$ cat src/rtl/float_div.sv
// Iterative IEEE-754 single-precision divider, Q = A / B, fixed 28-cycle
// latency from the start edge to the done pulse, one quotient bit per cycle.
// Ports: clk, rst_n (async, active low), start, A, B -> Q, busy, done,
//        overflow (saturated to +/-inf), div_zero (finite nonzero / 0).
// Build option: FLOAT_DIV_ROUND_EN selects round-to-nearest-even;
//               when undefined the result is truncated toward zero.
module float_div #(
   parameter int ITER = 26
) (
   input  logic        clk,
   input  logic        rst_n,
   input  logic        start,
   input  logic [31:0] A,
   input  logic [31:0] B,
   output logic [31:0] Q,
   output logic        busy,
   output logic        done,
   output logic        overflow,
   output logic        div_zero
);

   typedef enum logic [2:0] {
      IDLE, UNPACK, DIV, NORM, DONE
   } state_t;

   localparam logic [2:0] SP_NONE = 3'd0;
   localparam logic [2:0] SP_NAN  = 3'd1;
   localparam logic [2:0] SP_INF  = 3'd2;
   localparam logic [2:0] SP_DZ   = 3'd3;
   localparam logic [2:0] SP_ZERO = 3'd4;

   localparam logic [31:0] QNAN = 32'h7FC0_0000;

   state_t state, state_nxt;

   logic [31:0]       a_r, b_r;
   logic              sign_r;
   logic signed [9:0] exp_r;
   logic [24:0]       rem;
   logic [23:0]       dvs;
   logic [25:0]       quo;
   logic [4:0]        cnt;
   logic [2:0]        spc;

   logic accept;
   logic last;

   assign accept = start & ((state == IDLE) | (state == DONE));
   assign last   = (cnt == 5'(ITER - 1));

   // state register
   always_ff @(posedge clk or negedge rst_n) begin
      if (!rst_n) state <= IDLE;
      else        state <= state_nxt;
   end

   // next-state logic
   always_comb begin
      state_nxt = state;
      unique case (state)
         IDLE:    if (start) state_nxt = UNPACK;
         UNPACK:  state_nxt = DIV;
         DIV:     if (last) state_nxt = NORM;
         NORM:    state_nxt = DONE;
         DONE:    state_nxt = start ? UNPACK : IDLE;
         default: state_nxt = IDLE;
      endcase
   end

   // FSM outputs
   always_comb begin
      busy = 1'b0;
      done = 1'b0;
      unique case (state)
         UNPACK, DIV, NORM: busy = 1'b1;
         DONE:              done = 1'b1;
         default: ;
      endcase
   end

   // operand classification; exponent 0 covers both zero and denormals
   logic [7:0]  ea, eb;
   logic [22:0] fa, fb;
   logic        nan_a, nan_b, inf_a, inf_b, zer_a, zer_b;
   logic [2:0]  spc_nxt;

   assign ea    = a_r[30:23];
   assign eb    = b_r[30:23];
   assign fa    = a_r[22:0];
   assign fb    = b_r[22:0];
   assign nan_a = (ea == 8'hFF) & (|fa);
   assign nan_b = (eb == 8'hFF) & (|fb);
   assign inf_a = (ea == 8'hFF) & ~(|fa);
   assign inf_b = (eb == 8'hFF) & ~(|fb);
   assign zer_a = (ea == 8'h00);
   assign zer_b = (eb == 8'h00);

   always_comb begin
      spc_nxt = SP_NONE;
      if (nan_a | nan_b)
         spc_nxt = SP_NAN;
      else if ((zer_a & zer_b) | (inf_a & inf_b))
         spc_nxt = SP_NAN;
      else if (inf_a)
         spc_nxt = SP_INF;
      else if (zer_b)
         spc_nxt = SP_DZ;
      else if (inf_b | zer_a)
         spc_nxt = SP_ZERO;
   end

   // restoring division step
   logic        ge;
   logic [24:0] diff;

   assign ge   = (rem >= {1'b0, dvs});
   assign diff = ge ? (rem - {1'b0, dvs}) : rem;

   // normalise, optionally round, and pack
   logic signed [9:0] en;
   logic [22:0]       man;
   logic [31:0]       q_nxt;
   logic              ov_nxt;
   logic              dz_nxt;
`ifdef FLOAT_DIV_ROUND_EN
   logic              g, r, st, cy;
`endif

   always_comb begin
      en  = quo[25] ? exp_r : (exp_r - 10'sd1);
      man = quo[25] ? quo[24:2] : quo[23:1];
`ifdef FLOAT_DIV_ROUND_EN
      g   = quo[25] ? quo[1] : quo[0];
      r   = quo[25] ? quo[0] : 1'b0;
      st  = |rem;
      {cy, man} = {1'b0, man} + 24'(g & (r | st | man[0]));
      // mantissa wrapped to 1.0 x 2: bump the exponent
      if (cy) en = en + 10'sd1;
`endif
      q_nxt  = {sign_r, 31'h0};
      ov_nxt = 1'b0;
      dz_nxt = 1'b0;
      if (spc == SP_NAN) begin
         q_nxt = QNAN;
      end else if (spc == SP_INF) begin
         q_nxt = {sign_r, 8'hFF, 23'h0};
      end else if (spc == SP_DZ) begin
         q_nxt  = {sign_r, 8'hFF, 23'h0};
         dz_nxt = 1'b1;
      end else if (spc == SP_ZERO) begin
         q_nxt = {sign_r, 31'h0};
      end else if (en >= 10'sd255) begin
         q_nxt  = {sign_r, 8'hFF, 23'h0};
         ov_nxt = 1'b1;
      end else if (en <= 10'sd0) begin
         q_nxt = {sign_r, 31'h0};
      end else begin
         q_nxt = {sign_r, en[7:0], man};
      end
   end

   // datapath registers
   always_ff @(posedge clk or negedge rst_n) begin
      if (!rst_n) begin
         a_r      <= '0;
         b_r      <= '0;
         sign_r   <= 1'b0;
         exp_r    <= '0;
         rem      <= '0;
         dvs      <= '0;
         quo      <= '0;
         cnt      <= '0;
         spc      <= SP_NONE;
         Q        <= '0;
         overflow <= 1'b0;
         div_zero <= 1'b0;
      end else begin
         if (accept) begin
            a_r      <= A;
            b_r      <= B;
            overflow <= 1'b0;
            div_zero <= 1'b0;
         end
         unique case (state)
            UNPACK: begin
               sign_r <= a_r[31] ^ b_r[31];
               exp_r  <= $signed({2'b00, ea} - {2'b00, eb} + 10'd127);
               rem    <= {2'b01, fa};
               dvs    <= {1'b1, fb};
               quo    <= '0;
               cnt    <= '0;
               spc    <= spc_nxt;
            end
            DIV: begin
               rem <= diff << 1;
               quo <= {quo[24:0], ge};
               cnt <= cnt + 5'd1;
            end
            NORM: begin
               Q        <= q_nxt;
               overflow <= ov_nxt;
               div_zero <= dz_nxt;
            end
            default: ;
         endcase
      end
   end

endmodule

$ cat config.mk
export PLATFORM = asap7
export DESIGN_NAME = float_div
export DESIGN_NICKNAME = d
export VERILOG_FILES = /design/src/rtl/float_div.sv
export SDC_FILE = /design/constraint.sdc
export NUM_CORES = 1
export LEC_CHECK = 0
export BUFFER_PORTS_ARGS = -buffer_cell BUFx2_ASAP7_75t_R
export CORE_MARGIN = 1
export CORE_UTILIZATION = 30
export CORNER = WC
export CTS_CLUSTER_DIAMETER = 15
export CTS_CLUSTER_SIZE = 20
export DETAILED_ROUTE_END_ITERATION = 10
export MAX_ROUTING_LAYER = M5
export PLACE_DENSITY = 0.59
export SYNTH_ARGS = -nofsm -noshare
export SYNTH_HDL_FRONTEND = slang
export SYNTH_SLANG_ARGS = --single-unit
$ cat constraint.sdc
# times in ps, capacitances in fF
create_clock -name clk -period 1198 [get_ports clk]
set_input_delay 179.7 -clock clk [delete_from_list [all_inputs] [get_ports clk]]
set_output_delay 179.7 -clock clk [all_outputs]
set_load 0.5 [all_outputs]
$ cat asap7_excerpts/config.mk
# Some lines of asap7/config.mk
# The design's config.mk overrides what is set with ?=.
export DONT_USE_CELLS          = *x1p*_ASAP7* *xp*_ASAP7*
export DONT_USE_CELLS          += SDF* ICG*
export IO_PLACER_H             ?= M4
export IO_PLACER_V             ?= M5
export PLACE_DENSITY ?= 0.60
export MIN_ROUTING_LAYER       ?= M2
export MIN_CLK_ROUTING_LAYER   ?= M4
export MAX_ROUTING_LAYER       ?= M7
$ cat asap7_excerpts/tech.lef
# Some lines of asap7/lef/asap7_tech_1x_201209.lef
LAYER M1
  TYPE ROUTING ;
  DIRECTION VERTICAL ;
  PITCH 0.036 ;
  WIDTH 0.018 ;
END M1
LAYER M2
  TYPE ROUTING ;
  DIRECTION HORIZONTAL ;
  WIDTH 0.018 ;
  PITCH 0.045 0.036 ;
END M2
LAYER M3
  TYPE ROUTING ;
  DIRECTION VERTICAL ;
  PITCH 0.036 ;
  WIDTH 0.018 ;
END M3
LAYER M4
  TYPE ROUTING ;
  DIRECTION HORIZONTAL ;
  PITCH 0.048 ;
  WIDTH 0.024 ;
END M4
LAYER M5
  TYPE ROUTING ;
  DIRECTION VERTICAL ;
  PITCH 0.048 ;
  WIDTH 0.024 ;
END M5
LAYER M6
  TYPE ROUTING ;
  DIRECTION HORIZONTAL ;
  PITCH 0.064 ;
  WIDTH 0.032 ;
END M6
LAYER M7
  TYPE ROUTING ;
  DIRECTION VERTICAL ;
  PITCH 0.064 ;
  WIDTH 0.032 ;
  TYPE ROUTING ;
  DIRECTION VERTICAL ;
END M7
# Some lines of asap7/lef/asap7sc7p5t_28_R_1x_220121a.lef
SITE asap7sc7p5t
  CLASS CORE ;
  SIZE 0.054 BY 0.270 ;
END asap7sc7p5t
$ cat asap7_excerpts/setRC.tcl
# Some lines of asap7/setRC.tcl
# kohm/um and fF/um, for estimates until the routed wires are extracted.
set_layer_rc -layer M2 -resistance 4.62311E-02 -capacitance 1.84542E-01
set_layer_rc -layer M3 -resistance 3.63251E-02 -capacitance 1.53955E-01
set_layer_rc -layer M4 -resistance 2.03083E-02 -capacitance 1.89434E-01
set_layer_rc -layer M5 -resistance 1.93005E-02 -capacitance 1.71593E-01
set_layer_rc -layer M6 -resistance 1.18619E-02 -capacitance 1.76146E-01
set_layer_rc -layer M7 -resistance 1.25311E-02 -capacitance 1.47030E-01
set_wire_rc -signal -resistance 3.23151E-02 -capacitance 1.73323E-01
set_wire_rc -clock -resistance 5.13971E-02 -capacitance 1.44549E-01
$ cat asap7_excerpts/cells.lib
/* Excerpt of the cell library that the flow read, with its values unchanged. Cells: for some kinds
   of gate, the type with the most total area after synthesis of the first run. It also covers part
   of the worst setup path after synthesis of the first run. Some of that path's arcs have their
   delay table, in full. Where several tables fit an arc's edges, the slowest sets its delay; tables
   that set no delay on this path are left out. The other tables are samples, cut to their first
   index points. Units and nominal conditions, the same in each file, are given once. Other cells,
   attributes and tables are omitted. */
/* asap7/lib/NLDM/asap7sc7p5t_AO_RVT_SS_nldm_211120.lib.gz */
library (asap7sc7p5t_AO_RVT_SS_nldm_211120) {
  delay_model : table_lookup;
  capacitive_load_unit (1,ff);
  leakage_power_unit : "1pW";
  time_unit : "1ps";
  voltage_unit : "1V";
  input_threshold_pct_fall : 50;
  input_threshold_pct_rise : 50;
  nom_temperature : 100;
  nom_voltage : 0.63;
  output_threshold_pct_fall : 50;
  output_threshold_pct_rise : 50;
  slew_lower_threshold_pct_fall : 10;
  slew_lower_threshold_pct_rise : 10;
  slew_upper_threshold_pct_fall : 90;
  slew_upper_threshold_pct_rise : 90;
  operating_conditions (PVT_0P63V_100C) {
    process : 1;
    temperature : 100;
    voltage : 0.63;
  }
  power_lut_template (power_template_7x7_x1) {
    variable_1 : input_transition_time;
    variable_2 : total_output_net_capacitance;
  }
  cell (AO21x1_ASAP7_75t_R) {
    area : 0.08748;
    leakage_power () {
      value : 1595.57;
    }
    pin (Y) {
      direction : output;
      function : "(A1 * A2) + (B)";
      max_capacitance : 46.08;
      internal_power () {
        related_pin : "B";
        when : "(!A1 * !A2)";
        rise_power (power_template_7x7_x1) {
          index_1 ("5, 10, 20");
          index_2 ("0.72, 1.44, 2.88");
          values ( \
            "0.0825674, 0.085276, 0.087346", \
            "0.0801757, 0.0829891, 0.0852547", \
            "0.0757783, 0.0782676, 0.0810863" \
          );
        }
      }
    }
    pin (A1) {
      direction : input;
      capacitance : 0.514506;
    }
    pin (A2) {
      direction : input;
      capacitance : 0.528252;
    }
    pin (B) {
      direction : input;
      capacitance : 0.529141;
    }
  }
}
/* asap7/lib/NLDM/asap7sc7p5t_SEQ_RVT_SS_nldm_220123.lib */
library (asap7sc7p5t_SEQ_RVT_SS_nldm_220123) {
  power_lut_template (passive_power_template_7x1) {
    variable_1 : input_transition_time;
  }
  cell (DFFASRHQNx1_ASAP7_75t_R) {
    area : 0.37908;
    leakage_power () {
      value : 4004.39;
    }
    pin (QN) {
      direction : output;
      function : "IQN";
      max_capacitance : 46.08;
    }
    pin (CLK) {
      direction : input;
      capacitance : 0.433982;
      internal_power () {
        when : "(!D * !RESETN * !SETN * !QN)";
        rise_power (passive_power_template_7x1) {
          index_1 ("5, 10");
          values ( \
            "0.212268, 0.210696" \
          );
        }
      }
    }
    pin (D) {
      direction : input;
      capacitance : 0.527811;
    }
    pin (RESETN) {
      direction : input;
      capacitance : 0.704025;
    }
    pin (SETN) {
      direction : input;
      capacitance : 1.02641;
    }
    ff (IQN,IQNN) {
      clear : "!SETN";
      clocked_on : "CLK";
      next_state : "!D";
      preset : "!RESETN";
    }
  }
}
/* asap7/lib/NLDM/asap7sc7p5t_SIMPLE_RVT_SS_nldm_211120.lib.gz */
library (asap7sc7p5t_SIMPLE_RVT_SS_nldm_211120) {
  lu_table_template (delay_template_7x7_x1) {
    variable_1 : input_net_transition;
    variable_2 : total_output_net_capacitance;
  }
  cell (AND2x2_ASAP7_75t_R) {
    area : 0.08748;
    leakage_power () {
      value : 2258.46;
    }
    pin (Y) {
      direction : output;
      function : "(A * B)";
      max_capacitance : 92.16;
    }
    pin (A) {
      direction : input;
      capacitance : 0.447496;
    }
    pin (B) {
      direction : input;
      capacitance : 0.490388;
    }
  }
  cell (FAx1_ASAP7_75t_R) {
    area : 0.20412;
    pin (CON) {
      direction : output;
      function : "(!A * !B) + (!A * !CI) + (!B * !CI)";
      max_capacitance : 46.08;
    }
    pin (SN) {
      direction : output;
      function : "(A * B * !CI) + (A * !B * CI) + (!A * B * CI) + (!A * !B * !CI)";
      max_capacitance : 46.08;
      timing () {
        related_pin : "CON";
        timing_sense : negative_unate;
        timing_type : combinational_fall;
        when : "(A * B * !CI)";
        cell_fall (delay_template_7x7_x1) {
          index_1 ("5, 10, 20, 40, 80, 160, 320");
          index_2 ("0.72, 1.44, 2.88, 5.76, 11.52, 23.04, 46.08");
          values ( \
            "12.6039, 17.5573, 27.3107, 46.6968, 85.3799, 162.684, 317.284", \
            "14.3896, 19.342, 29.1364, 48.5374, 87.2172, 164.574, 319.148", \
            "18.0133, 22.9981, 32.7617, 52.1549, 90.8735, 168.256, 322.784", \
            "24.0216, 30.1571, 40.2189, 59.6543, 98.2342, 175.656, 330.342", \
            "32.0357, 40.5144, 53.7964, 74.6572, 113.298, 190.663, 344.961", \
            "42.3928, 54.2927, 72.6105, 100.436, 142.833, 220.702, 375.271", \
            "56.4104, 72.7694, 98.4662, 136.505, 194.663, 280.695, 434.569" \
          );
        }
      }
    }
    pin (A) {
      direction : input;
      capacitance : 1.68142;
    }
    pin (B) {
      direction : input;
      capacitance : 1.83977;
    }
    pin (CI) {
      direction : input;
      capacitance : 1.3961;
    }
  }
  cell (NAND2x1_ASAP7_75t_R) {
    area : 0.08748;
    pin (Y) {
      direction : output;
      function : "(!A) + (!B)";
      max_capacitance : 46.08;
      timing () {
        related_pin : "A";
        timing_sense : negative_unate;
        timing_type : combinational;
        cell_rise (delay_template_7x7_x1) {
          index_1 ("5, 10, 20, 40, 80, 160, 320");
          index_2 ("0.72, 1.44, 2.88, 5.76, 11.52, 23.04, 46.08");
          values ( \
            "15.0962, 19.883, 29.2549, 47.7918, 84.6969, 158.391, 305.688", \
            "16.7544, 21.5823, 30.9931, 49.4975, 86.3887, 160.096, 307.408", \
            "20.3222, 25.1208, 34.5319, 53.1347, 90.0094, 163.691, 310.89", \
            "27.0473, 32.5429, 42.1174, 60.3528, 97.3364, 171.251, 318.23", \
            "36.5192, 44.0199, 56.3233, 75.6876, 112.783, 186.234, 333.076", \
            "49.6106, 59.9014, 76.6312, 102.907, 143.096, 216.843, 363.528", \
            "67.8863, 81.7722, 104.887, 140.586, 195.538, 278.349, 425.004" \
          );
        }
      }
    }
    pin (A) {
      direction : input;
      capacitance : 0.924899;
    }
    pin (B) {
      direction : input;
      capacitance : 0.924444;
    }
  }
  cell (XNOR2x2_ASAP7_75t_R) {
    area : 0.16038;
    leakage_power () {
      value : 3279.96;
    }
    pin (Y) {
      direction : output;
      function : "(A * B) + (!A * !B)";
      max_capacitance : 92.16;
    }
    pin (A) {
      direction : input;
      capacitance : 0.902191;
    }
    pin (B) {
      direction : input;
      capacitance : 0.858791;
    }
  }
}
==> The excerpt's cells in the synthesized netlist of the first run <==
{ "synth_cell_usage": {"columns": ["cell_type", "n", "total_area_um2"], "rows": [
  ["DFFASRHQNx1", 195, 73.921],
  ["AO21x1", 137, 11.985],
  ["XNOR2x2", 51, 8.179],
  ["AND2x2", 85, 7.436],
  ["NAND2x1", 53, 4.636],
  ["FAx1", 4, 0.816],
  ["types not in the excerpt (34)", 597, 58.728],
  ["all cells", 1122, 165.702]
]} }

==> Cell delays on the worst setup path before layout of the first run <==
OpenSTA, ideal clock, no wires.
{ "synth_path_start": {"kind": "flip-flop to flip-flop", "launch_clk_at_ps": 0.0} }
{ "synth_path_arcs": {"columns": ["cell_type", "pins", "edges", "input_slew_ps", "fanout", "load_cap_fF", "arc_delay_ps", "out_arrival_ps"], "rows": [
  ["DFFASRHQNx1", "CLK -> QN", "rise -> rise", 0.0, 5, 3.43, 99.4, 99.4],
  ["INVx1", "A -> Y", "rise -> fall", 69.6, 2, 1.37, 29.2, 128.6],
  ["NAND2x1", "A -> Y", "fall -> rise", 30.6, 1, 0.88, 25.1, 153.7],
  ["MAJx2", "C -> Y", "rise -> rise", 34.8, 2, 2.27, 44.7, 198.4],
  ["MAJx2", "C -> Y", "rise -> rise", 27.0, 1, 0.53, 35.5, 233.9],
  ["AO21x1", "B -> Y", "rise -> rise", 16.0, 1, 1.17, 26.7, 260.6],
  ["OAI21x1", "B -> Y", "rise -> fall", 24.9, 2, 2.28, 24.9, 285.5],
  ["MAJx2", "C -> Y", "fall -> fall", 37.3, 1, 0.88, 48.1, 333.6],
  ["MAJx2", "C -> Y", "fall -> fall", 18.1, 1, 1.40, 44.8, 378.5],
  ["FAx1", "CI -> CON", "fall -> rise", 20.2, 4, 2.75, 58.6, 437.1],
  ["FAx1", "CON -> SN", "rise -> fall", 112.9, 2, 1.38, 45.3, 482.4],
  ["OR2x2", "A -> Y", "fall -> fall", 62.8, 3, 2.31, 52.0, 534.4],
  ["OA21x2", "A1 -> Y", "fall -> fall", 23.0, 2, 1.43, 40.6, 574.9],
  ["NAND2x1", "B -> Y", "fall -> rise", 17.8, 1, 0.53, 15.5, 590.4],
  ["OA21x2", "B -> Y", "rise -> rise", 28.0, 1, 0.53, 33.6, 624.0]
]} }
{ "synth_capture": {"t_arrival_ps": 624.0, "required_time_ps": 1163.9, "setup_slack_ps": 539.9} }

==> run summary, run 1 <==
The minimum clock period after layout is 711.8 ps. The synthesized area per cell is 0.1477 µm². The routed via count came out at 11050. The synthesis-to-finish area growth came out at 15.01%. After clock tree synthesis, the clock-pin slew on the worst setup and hold paths is 21 ps. The number of fill cells is 2603. The slowest cell on the critical path is BUFx2_ASAP7_75t_R. The critical path buffer and inverter count came out at 2.

At the pin with the least slew margin, the transition time is 260.2 ps. Leaving out fill and tap cells, the most frequent cells in the layout are DFFASRHQNx1_ASAP7_75t_R (195), TIEHIx1_ASAP7_75t_R (195), AO21x1_ASAP7_75t_R (137). The first-pass GRT wire length came out at 5399 µm. The share of the Yosys chip area taken by registers is 0.4461. The number of buffers inserted for hold repair after clock tree synthesis is 0. The maximum number of pins on one net before global-route repair is 97. The flow ran to the end, and the final reports show no timing, DRC or antenna violations.

IR analysis of the VDD net gives a maximum drop of 1.860 mV. The I/O pin count came out at 103. The completed layout was analyzed and its total power is 1.046 mW. In this run the tool buffered the top-level ports with 102 buffer cells. The worst-skew pair later-pin latency is 122 ps. The diode insertion count for antenna repair came out at 0.

STA classifies the critical path startpoint as a register. The number of global-route vias before repair is 10380. The residual antenna-violating net count after detailed routing is 0. The die span in x is 25.50 µm. The fmax is 1405 MHz.

The final hold slack is 74.03 ps. The post-synthesis cell area is 165.7 µm². TritonCTS built the clock tree.

Across every metal layer, demand over resource in global routing totals 0.08529. The clock sink total came out at 195. The maximum level of the CTS H-tree came out at 4. The type of the worst setup path is reg2reg. The count of cells in the finished layout, fillers not included, comes to 1573. In this run the post-CTS setup repair buffer count came out at 0. Counting stages on the worst path, the most repeated cell is AND3x1_ASAP7_75t_R. In this run the deepest clock path goes through 2 buffers. Of the available clock period, the critical path in the final layout requires 0.5941.

The post-synthesis cell count came out at 1122. Setup repair after global routing left no endpoint under its margin. The die extent in y is 25.50 µm. The highest net fanout along the worst path is 30. The floorplan step defined a die boundary enclosing 650.3 µm². The critical path data arrival time is 788 ps. The tightest min-delay check is of the reg2reg type. The register bit count reported by yosys is 195. Among all flip-flop cells after synthesis, the most frequent one is DFFASRHQNx1_ASAP7_75t_R.

In this design, the largest share of critical-path delay is due to simple AND/OR/NAND/NOR gates. The tree is rooted in a BUFx8_ASAP7_75t_R. The final number of hold-violating endpoints was 0. Routability-driven placement finished with a final weighted congestion of 0.6154.

Summed over all nets, the half-perimeter wirelength after detailed placement is 2481 µm. The power density over the cells came out at 5488 mW/mm². The post-cts repair resize count is 0. The detailed-route wire length came out at 3378 µm. The sum of overflow across all layers after global routing came out at 0. The share of cells above drive strength 1 is 0.2827.

The number of buffers added by the clock tree synthesis step is 17. The peak per-stage delay on the critical path is 96 ps. In this run, the number of DRC markers left after iteration 0 of detailed routing was 283. Max-cap violations in this run came to 0. The instance count after placement with tap cells included came out at 1541.

The DRC violations left came out at 0. The number of setup violations in the final report came out at 0. The number of distinct library cells after synthesis is 40. The required time at the endpoint of the critical path came out at 1274 ps. STA classifies the critical path endpoint as a register. The number of rows in the core area came out at 86.

The setup skew after layout came out at 10.08 ps. The initial cell density of the core is 0.3045. Dividing the detail-routed wire length by the instance count gives 2.147 µm. The worst max-slew margin expressed relative to the limit came out at 0.1869. Counting flops with an async set or reset pin after synthesis yields a share of 1.000. The leakage power figure came out at 1773 nW. The number of nets in the finished design came out at 1459. The count of yosys warnings during synthesis is 1. The count of pins over their slew limit is 0. The total core area came out at 544.2 µm². In the final timing run, aggregate negative setup slack is 0 ps. The routed via count divided by cell count is 7.027.

Walking the worst path, the cells encountered are BUFx2 -> AND3x1 -> AND3x1 -> AND2x2 -> AND3x1 -> AO21x1 -> AND2x2 -> NAND3x1 -> BUFx2 -> OAI22x1. The detailed-router iteration count before antenna repair came out at 4.
[state kept, by name, summed over array words and instances (netlist names)]
signal	cells
overflow	1
rem	25
cnt	5
a_r	32
state	3
dvs	24
quo	26
b_r	32
Q	32
div_zero	1
exp_r	10
spc	3
sign_r	1
[routing by layer]
layer  track usage  wire (µm)
M5         0.01723         91
M6               -          0
M7               -          0
M3          0.1286       1654
M4         0.02174        199
M2          0.1533       1433
[where the power goes]
| group | switching [mW] | total [mW] | internal [mW] |
|---|---|---|---|
| Sequential | 0.0811 | 0.307 | 0.226 |
| Combinational | 0.279 | 0.586 | 0.306 |
| Clock | 0.0650 | 0.153 | 0.0877 |
| Total | 0.425 | 1.05 | 0.620 |
[Yosys cell counts, drive strengths merged, types with 16 or more instances]
| cell type | count | share of area |
|---|---|---|
| AND4 | 17 | 0.010 |
| OR3 | 20 | 0.011 |
| AO21 | 137 | 0.072 |
| XNOR2 | 56 | 0.055 |
| BUF | 63 | 0.031 |
| OAI22 | 51 | 0.045 |
| OA21 | 49 | 0.030 |
| DFFASRHQN | 195 | 0.45 |
| AND2 | 86 | 0.046 |
| AND3 | 36 | 0.019 |
| NAND2 | 53 | 0.028 |
| OA211 | 16 | 0.011 |
| AOI21 | 31 | 0.022 |
| NOR2 | 77 | 0.041 |
| INV | 99 | 0.026 |
| OAI21 | 16 | 0.011 |
[final timing paths]
path	from	end	slack, ps	cells past startpoint
worst max-delay path	quo[25]	Q[5]	486	10
worst min-delay path	quo[0]	quo[1]	74	1
worst max register to register	quo[25]	Q[5]	486	10
worst min register to register	quo[0]	quo[1]	74	1
max in group asynchronous	rst_n	Q[31]	887	2
min in group asynchronous	rst_n	b_r[9]	94	1
[area by class of cell]
| cell class | instances | area (µm²) | share of cell area |
|---|---|---|---|
| flip-flops and latches | 195 | 73.92 | 0.3879 |
| well taps | 172 | 5.016 | 0.02632 |
| repair buffers | 116 | 8.690 | 0.04560 |
| clock buffers | 21 | 5.963 | 0.03129 |
| multi-input cells | 764 | 82.33 | 0.4320 |
| tie cells | 195 | 8.529 | 0.04476 |
| inverters | 99 | 4.389 | 0.02303 |
| clock inverters | 11 | 1.735 | 0.009104 |
[cell families after synthesis]
family,Yosys count,synth area share
buffers and inverters,162,0.05675
adder cells (fa/ha/maj),17,0.01522
XOR/XNOR,68,0.06626
flip-flops,195,0.4461
AND/OR/NAND/NOR,324,0.1763
other,1,0.0002640
AO/OA/AOI/OAI,355,0.2391
[metrics by stage]
| step | setup slack, ps | area, µm² | util |
|---|---|---|---|
| 2_1_floorplan | 539.9 | 174.2 | - |
| 3_3_place_gp | 505.8 | 182.9 | 0.3361 |
| 3_5_place_dp | 498.0 | 182.9 | 0.3361 |
| 4_1_cts | 493.4 | 190.6 | 0.3502 |
| 5_1_grt | 455.3 | 190.6 | 0.3502 |
| 6_report | 486.2 | 190.6 | 0.3502 |
(Power assumes the default switching activity.)
==> run 2, diff against run 1 <==
Clock period 1198 ps to 740 ps, I/O delays scaled along.
==> run 2 against run 1 <==
  * Via count is 1.3% higher
  * First-iteration DRC count rose by 21%
  * Cell area up 0.34%
  * Critical path depth stayed put
  * Wire length is 2.8% higher
  * Die area stayed put
  * Largest cell class unchanged
  * Largest power group unchanged
==> run summary, run 2 (synthesis results as in run 1) <==
The synthesis-to-finish area growth is 15.40%. The number of nets in the finished design is 1472 (+0.89%). The worst setup path is launched from a register.

The number of violations reported at the end of detailed-routing iteration 0 is 343 (+21%). The power density over the cells came out at 8913 mW/mm² (+62%). The initial cell density of the core came out at 0.3045 (unchanged). The critical register-to-register path startpoint is dvs[19].

The final number of hold-violating endpoints is 0 (unchanged). The maximum buffer depth of the clock tree is 2 (unchanged). The actual transition at the worst max-transition pin is 260.8 ps (+0.5830 ps).

The depth of the worst hold-timing path is 2 (+1). The worst-skew pair later-pin latency came to 130 ps (+8 ps). STA classifies the critical path endpoint as a register. The tree is rooted in a BUFx8_ASAP7_75t_R. The overall routing resource usage is 0.08652 (+0.001225).

The detailed-router iteration count before antenna repair is 4 (unchanged). The largest registers in the layout are Q: 32 flops, a_r: 32 flops, b_r: 32 flops. Setup repair after global routing left no endpoint under its margin. The worst max-slew margin expressed relative to the limit is 0.1851 (-0.001822). The HPWL after detailed placement is 2552 µm (+2.9%). The number of setup violations in the final report came out at 0 (unchanged). The endpoint identified for the worst register-to-register timing path is rem[11].

The run finished with clean final reports. The die extent in y came out at 25.50 µm (unchanged). The type of the worst setup path is reg2reg. The number of buffer cells added on primary ports was 102 (unchanged). The startpoint identified for the worst hold timing path is A[10].

The die outline area came out at 650.3 µm² (unchanged). The DRC violations left is 0 (unchanged). The number of buffers inserted for hold repair after clock tree synthesis came out at 0 (unchanged).

The worst hold path belongs to the class in2reg. The setup skew after layout came out at 22.92 ps (+12.84 ps). The routed via count is 11200 (+1.3%). The clock sink total came to 195 (unchanged). The diode insertion count for antenna repair came to 0 (unchanged). The final cell area excluding filler cells is 191.2 µm² (+0.34%).

The post-CTS repair timing setup buffer count is 0 (unchanged). TritonCTS built the clock tree. The clock-pin slew on the worst setup and hold paths came out at 23 ps (+2 ps). The number of global-route vias before repair is 10470 (+0.85%). The setup TNS after final layout came out at 0 ps (unchanged).

The internal reg-to-reg setup slack came out at 64 ps (-422 ps). The max-capacitance violation count was 0 (unchanged). The minimum clock period after layout is 675.9 ps (-35.92 ps). The post-cts repair resize count came out at 0 (unchanged).

The final hold slack came out at 11.52 ps (-62.51 ps). The required time at the endpoint of the critical path is 823 ps (-451 ps). The post-detailed-route wirelength per cell came out at 2.189 µm (+1.9%). The routability congestion estimate from global placement is 0.6455 (+4.9%). The maximum number of pins on one net before global-route repair came out at 111 (+14%). The routed via count divided by cell count came to 7.062 (+0.50%). The peak supply drop came to 3.812 mV (+100%). The number of buffers added by the clock tree synthesis step was 17 (unchanged).

The highest net fanout along the worst path is 23 (-23%). The fmax came to 1480 MHz (+5.3%). The I/O pin count came out at 103 (unchanged).

The total core area came to 544.2 µm² (unchanged). The sum of overflow across all layers after global routing is 0 (unchanged). The total power after layout is 1.704 mW (+63%). The share of the cycle needed by the critical path after routing is 0.9133 (+0.3192). The cell area after placement came out at 183.9 µm² (+0.58%). The die span in x came out at 25.50 µm (unchanged).

In the layout the commonest cells are DFFASRHQNx1_ASAP7_75t_R (195), TIEHIx1_ASAP7_75t_R (195), AO21x1_ASAP7_75t_R (137). The maximum level of the CTS H-tree came out at 4 (unchanged). The residual antenna-violating net count after detailed routing came out at 0 (unchanged). For hold timing, the worst endpoint is a_r[10]. The first-pass GRT wire length is 5485 µm (+1.6%).

The count of pins over their slew limit is 0 (unchanged). The leakage power figure came out at 1788 nW (+0.80%). The share of cells above drive strength 1 came out at 0.2893 (+0.006595). The detailed-route wire length is 3472 µm (+2.8%).

The critical path data arrival time came out at 759 ps (-29 ps). The M4 wire length came to 225 µm (+13%). The M2 wire length was 1456 µm (+1.6%). The number of rows in the core area is 86 (unchanged).

The worst reg-to-reg path cell count came out at 10 (unchanged). The routed length on M3 was 1707 µm (+3.2%).
==> run 2: cell count changes in the layout (fill, tap and decap cells not counted) <==
cell / change
CKINVDCx6p67_ASAP7_75t_R: +1
BUFx10_ASAP7_75t_R: -2
CKINVDCx5p33_ASAP7_75t_R: -2
BUFx6f_ASAP7_75t_R: +1
BUFx3_ASAP7_75t_R: +3
BUFx2_ASAP7_75t_R: +10
INVx5_ASAP7_75t_R: +2
==> run 2: report_power, final <==
part | switching, mW | leakage, nW | total (mW) | internal (mW)
Combinational | 0.464 | 1210 | 0.969 | 0.504
Clock | 0.106 | 142 | 0.242 | 0.136
Sequential | 0.127 | 439 | 0.493 | 0.366
Total | 0.697 | 1790 | 1.70 | 1.01
==> run 2: how the worst max path moves through the flow <==
| stage | startpoint | endpoint | cells after the start |
|---|---|---|---|
| finish | dvs[19] | rem[11] | 10 |
| floorplan | b_r[23] | exp_r[9] | 13 |
| detailed placement | a_r[24] | exp_r[8] | 12 |
| CTS | a_r[24] | exp_r[8] | 12 |
| global route | a_r[24] | exp_r[8] | 12 |
| global placement | a_r[24] | exp_r[8] | 12 |
==> run 2: metrics by stage <==
step | utilization | instances | setup slack, ps
floorplan | - | 1316 | 81.89
global placement | 0.3380 | 1554 | 77.48
detailed placement | 0.3380 | 1554 | 64.89
CTS | 0.3514 | 1586 | 64.42
global route | 0.3514 | 1586 | 40.36
finish | 0.3514 | 1586 | 64.15
==> run 2: layer usage <==
metal / track usage / vias to the layer above / share of wire
M1: - / 4216 / -
M2: 0.1565 / 6402 / 0.42
M3: 0.1322 / 500 / 0.49
M4: 0.01929 / 83 / 0.065
M5: 0.01692 / 0 / 0.024
M6: - / 0 / 0
M7: - / - / 0
==> run 2: layout make-up <==
type / instances / area, µm²
multi-input combinational: 764 / 82.33
tie: 195 / 8.529
timing repair buffer: 129 / 9.754
clock buffer: 20 / 5.628
fill: 2568 / 353.0
sequential: 195 / 73.92
tap: 172 / 5.016
inverter: 99 / 4.389
clock inverter: 12 / 1.648
==> run 2: critical path, stage by stage (launching register included) <==
cell	delay (ps)
DFFASRHQNx1_ASAP7_75t_R	117
XNOR2x2_ASAP7_75t_R	75
AND2x2_ASAP7_75t_R	34
AO32x1_ASAP7_75t_R	51
AO221x1_ASAP7_75t_R	47
AO32x1_ASAP7_75t_R	69
OR2x2_ASAP7_75t_R	103
BUFx6f_ASAP7_75t_R	60
AOI21x1_ASAP7_75t_R	22
OAI21x1_ASAP7_75t_R	20
AOI22x1_ASAP7_75t_R	28
==> run 3, diff against run 2 <==
Settings changed: BUFFER_PORTS_ARGS -buffer_cell BUFx2_ASAP7_75t_R to -buffer_cell BUFx4_ASAP7_75t_R.
==> run 3 against run 2 <==
  * Cell area grew 1.8%
  * Combinational power increased by 0.7%
  * Global-route usage fell by 0.072 points
  * Register-to-register slack better by 3 ps
  * Power is 0.55% higher
  * Final cell count up 0.25%
  * Sequential cell count unchanged
  * Setup slack better by 2.6 ps
  * Worst hold slack improved by 10 ps
  * Die area is the same
  * Clock skew is 3.0 ps lower
  * Clock-buffer cell count unchanged
  * Critical path type unchanged
  * Critical endpoint unchanged
  * Largest cell class unchanged
  * Highest routed layer unchanged
==> run summary, run 3 (synthesis results as in run 1) <==
The run finished with clean final reports. In the layout the commonest cells are DFFASRHQNx1_ASAP7_75t_R (195), TIEHIx1_ASAP7_75t_R (195), AO21x1_ASAP7_75t_R (137). The worst max-slew margin expressed relative to the limit is 0.1696 (-0.01552). The number of rows in the core area came out at 86 (unchanged). The post-cts repair resize count is 0 (unchanged).

The routed via count is 11150 (-0.46%). The instance count after placement with tap cells included came out at 1557 (+0.19%). The number of setup violations in the final report came out at 0 (unchanged).

The detailed-router iteration count before antenna repair was 4 (unchanged). The setup slack after placement came out at 68.48 ps (+3.594 ps). The power density over the cells is 8803 mW/mm² (-1.2%).

The final number of hold-violating endpoints came out at 0 (unchanged). The peak supply drop was 3.398 mV (-11%). The final instance count without filler cells came out at 1590 (+0.25%). The diode insertion count for antenna repair came out at 0 (unchanged). The detailed-route wire length is 3410 µm (-1.8%).

The tree is rooted in a BUFx8_ASAP7_75t_R. In this run the critical register-to-register path is launched from rem[20]. The initial cell density of the core is 0.3045 (unchanged).

The die extent in y came to 25.50 µm (unchanged). The clock-pin slew on the worst setup and hold paths is 22 ps (about the same). The I/O pin count came out at 103 (unchanged). The worst reg-to-reg path cell count is 10 (unchanged). The die outline area came out at 650.3 µm² (unchanged). The internal reg-to-reg setup slack came out at 67 ps (+3 ps).

The number of buffers added by the clock tree synthesis step came out at 17 (unchanged). STA classifies the critical path startpoint as a register. The endpoint of the worst-slack reg-to-reg timing path is rem[11]. The largest registers in the layout are Q: 32 flops, a_r: 32 flops, b_r: 32 flops. The maximum level of the CTS H-tree came out at 4 (unchanged).

The leakage power figure came out at 1901 nW (+6.3%). The critical path data arrival time is 746 ps (-13 ps). The actual transition at the worst max-transition pin came out at 265.7 ps (+4.966 ps). From synthesis to final layout, the design area changed by 17.48%. The routed via count divided by cell count is 7.012 (-0.71%). The share of the cycle needed by the critical path after routing is 0.9097 (-0.003580). The number of nets in the finished design came out at 1476 (+0.27%).

The routability congestion estimate from global placement came to 0.6470 (+0.23%). The number of buffers inserted for hold repair after clock tree synthesis is 1 (+1). The highest net fanout along the worst path came out at 23 (unchanged). The max-capacitance violation count came to 0 (unchanged). The DRC violations left came out at 0 (unchanged). The count of pins over their slew limit was 0 (unchanged). The worst-skew pair later-pin latency came out at 128 ps (-2 ps). The setup TNS after final layout is 0 ps (unchanged). The maximum number of pins on one net before global-route repair is 65 (-41%). The final critical-path setup slack came to 66.80 ps (+2.649 ps).

The minimum clock period after layout is 673.2 ps (-2.649 ps). The number of violations reported at the end of detailed-routing iteration 0 is 329 (-4.1%). The maximum buffer depth of the clock tree came out at 2 (unchanged). The setup skew after layout is 19.94 ps (-2.977 ps). The residual antenna-violating net count after detailed routing came to 0 (unchanged).

The HPWL after detailed placement came to 2563 µm (+0.43%). Setup repair after global routing left no endpoint under its margin. The post-detailed-route wirelength per cell came out at 2.145 µm (-2.0%). The number of buffer cells added on primary ports is 102 (unchanged). The total core area is 544.2 µm² (unchanged). The clock sink total is 195 (unchanged).

The first-pass GRT wire length came out at 5443 µm (-0.77%). The min-delay analysis places its worst path in the category in2async. The die span in x came out at 25.50 µm (unchanged).

The required time at the endpoint of the critical path came out at 813 ps (-10 ps). The post-CTS repair timing setup buffer count came out at 0 (unchanged). The share of cells above drive strength 1 is 0.2913 (+0.002005). The worst setup path is of the reg2reg kind. TritonCTS built the clock tree. The number of global-route vias before repair is 10400 (-0.64%).

The final cell utilization of the core came to 0.3577 (+0.006350). The fmax came out at 1485 MHz (+0.39%). The overall routing resource usage is 0.08580 (-0.0007229). The kind of capture point of the worst setup path is a register. The sum of overflow across all layers after global routing is 0 (unchanged).
run 3: cell types whose count changed in the layout (fill, tap and decap cells not counted):
cell | before | now
BUFx10_ASAP7_75t_R | 0 | 1
BUFx2_ASAP7_75t_R | 123 | 23
BUFx4_ASAP7_75t_R | 0 | 101
BUFx5_ASAP7_75t_R | 1 | 2
BUFx8_ASAP7_75t_R | 3 | 4
CKINVDCx5p33_ASAP7_75t_R | 0 | 1
CKINVDCx6p67_ASAP7_75t_R | 2 | 1
INVx3_ASAP7_75t_R | 3 | 4
INVx5_ASAP7_75t_R | 5 | 4
run 3: layer usage:
metal	wire length, µm	GRT usage	vias up
M3	1648	0.1267	430
M7	0	-	-
M5	90	0.01786	0
M2	1459	0.1585	6403
M4	211	0.02018	91
M1	-	-	4225
M6	0	-	0
run 3: power breakdown:
group / switching, mW / internal, mW
Clock: 0.104 / 0.141
Combinational: 0.462 / 0.512
Sequential: 0.126 / 0.366
run 3: cell type report:
| cell class | count | area, µm² |
|---|---|---|
| Clock inverter | 12 | 1.589 |
| Tie cell | 195 | 8.529 |
| Multi-Input combinational cell | 764 | 82.33 |
| Clock buffer | 20 | 5.861 |
| Timing Repair Buffer | 133 | 13.03 |
| Sequential cell | 195 | 73.92 |
| Tap cell | 172 | 5.016 |
| Inverter | 99 | 4.389 |
| Fill cell | 2605 | 349.5 |
run 3: per-stage QoR:
step                      hold slack (ps)  instance area [µm²]  total power [mW]
after floorplan                     79.07                174.2             1.350
after global placement              83.09                187.1             1.464
after detailed placement            82.28                187.1             1.471
after CTS                           15.75                194.7             1.719
after global routing                16.62                194.7             1.786
final                               21.56                194.7             1.714
run 3: worst max path at each step:
stage	start	depth (start not counted)	to
2_1_floorplan	b_r[23]	13	exp_r[9]
4_1_cts	a_r[24]	12	exp_r[9]
6_report	rem[20]	10	rem[11]
5_1_grt	a_r[24]	12	exp_r[8]
3_3_place_gp	a_r[24]	12	exp_r[9]
3_5_place_dp	a_r[24]	12	exp_r[9]
run 3: worst max-delay path, cell delays in order (launching register included):
cell and delay [ps]:
DFFASRHQNx1_ASAP7_75t_R 133, XNOR2x1_ASAP7_75t_R 52, AND2x2_ASAP7_75t_R 41, AO32x1_ASAP7_75t_R 52, AO221x1_ASAP7_75t_R 47, AO32x1_ASAP7_75t_R 70
OR2x2_ASAP7_75t_R 104, BUFx6f_ASAP7_75t_R 60, AOI21x1_ASAP7_75t_R 22, OAI21x1_ASAP7_75t_R 20, AOI22x1_ASAP7_75t_R 25
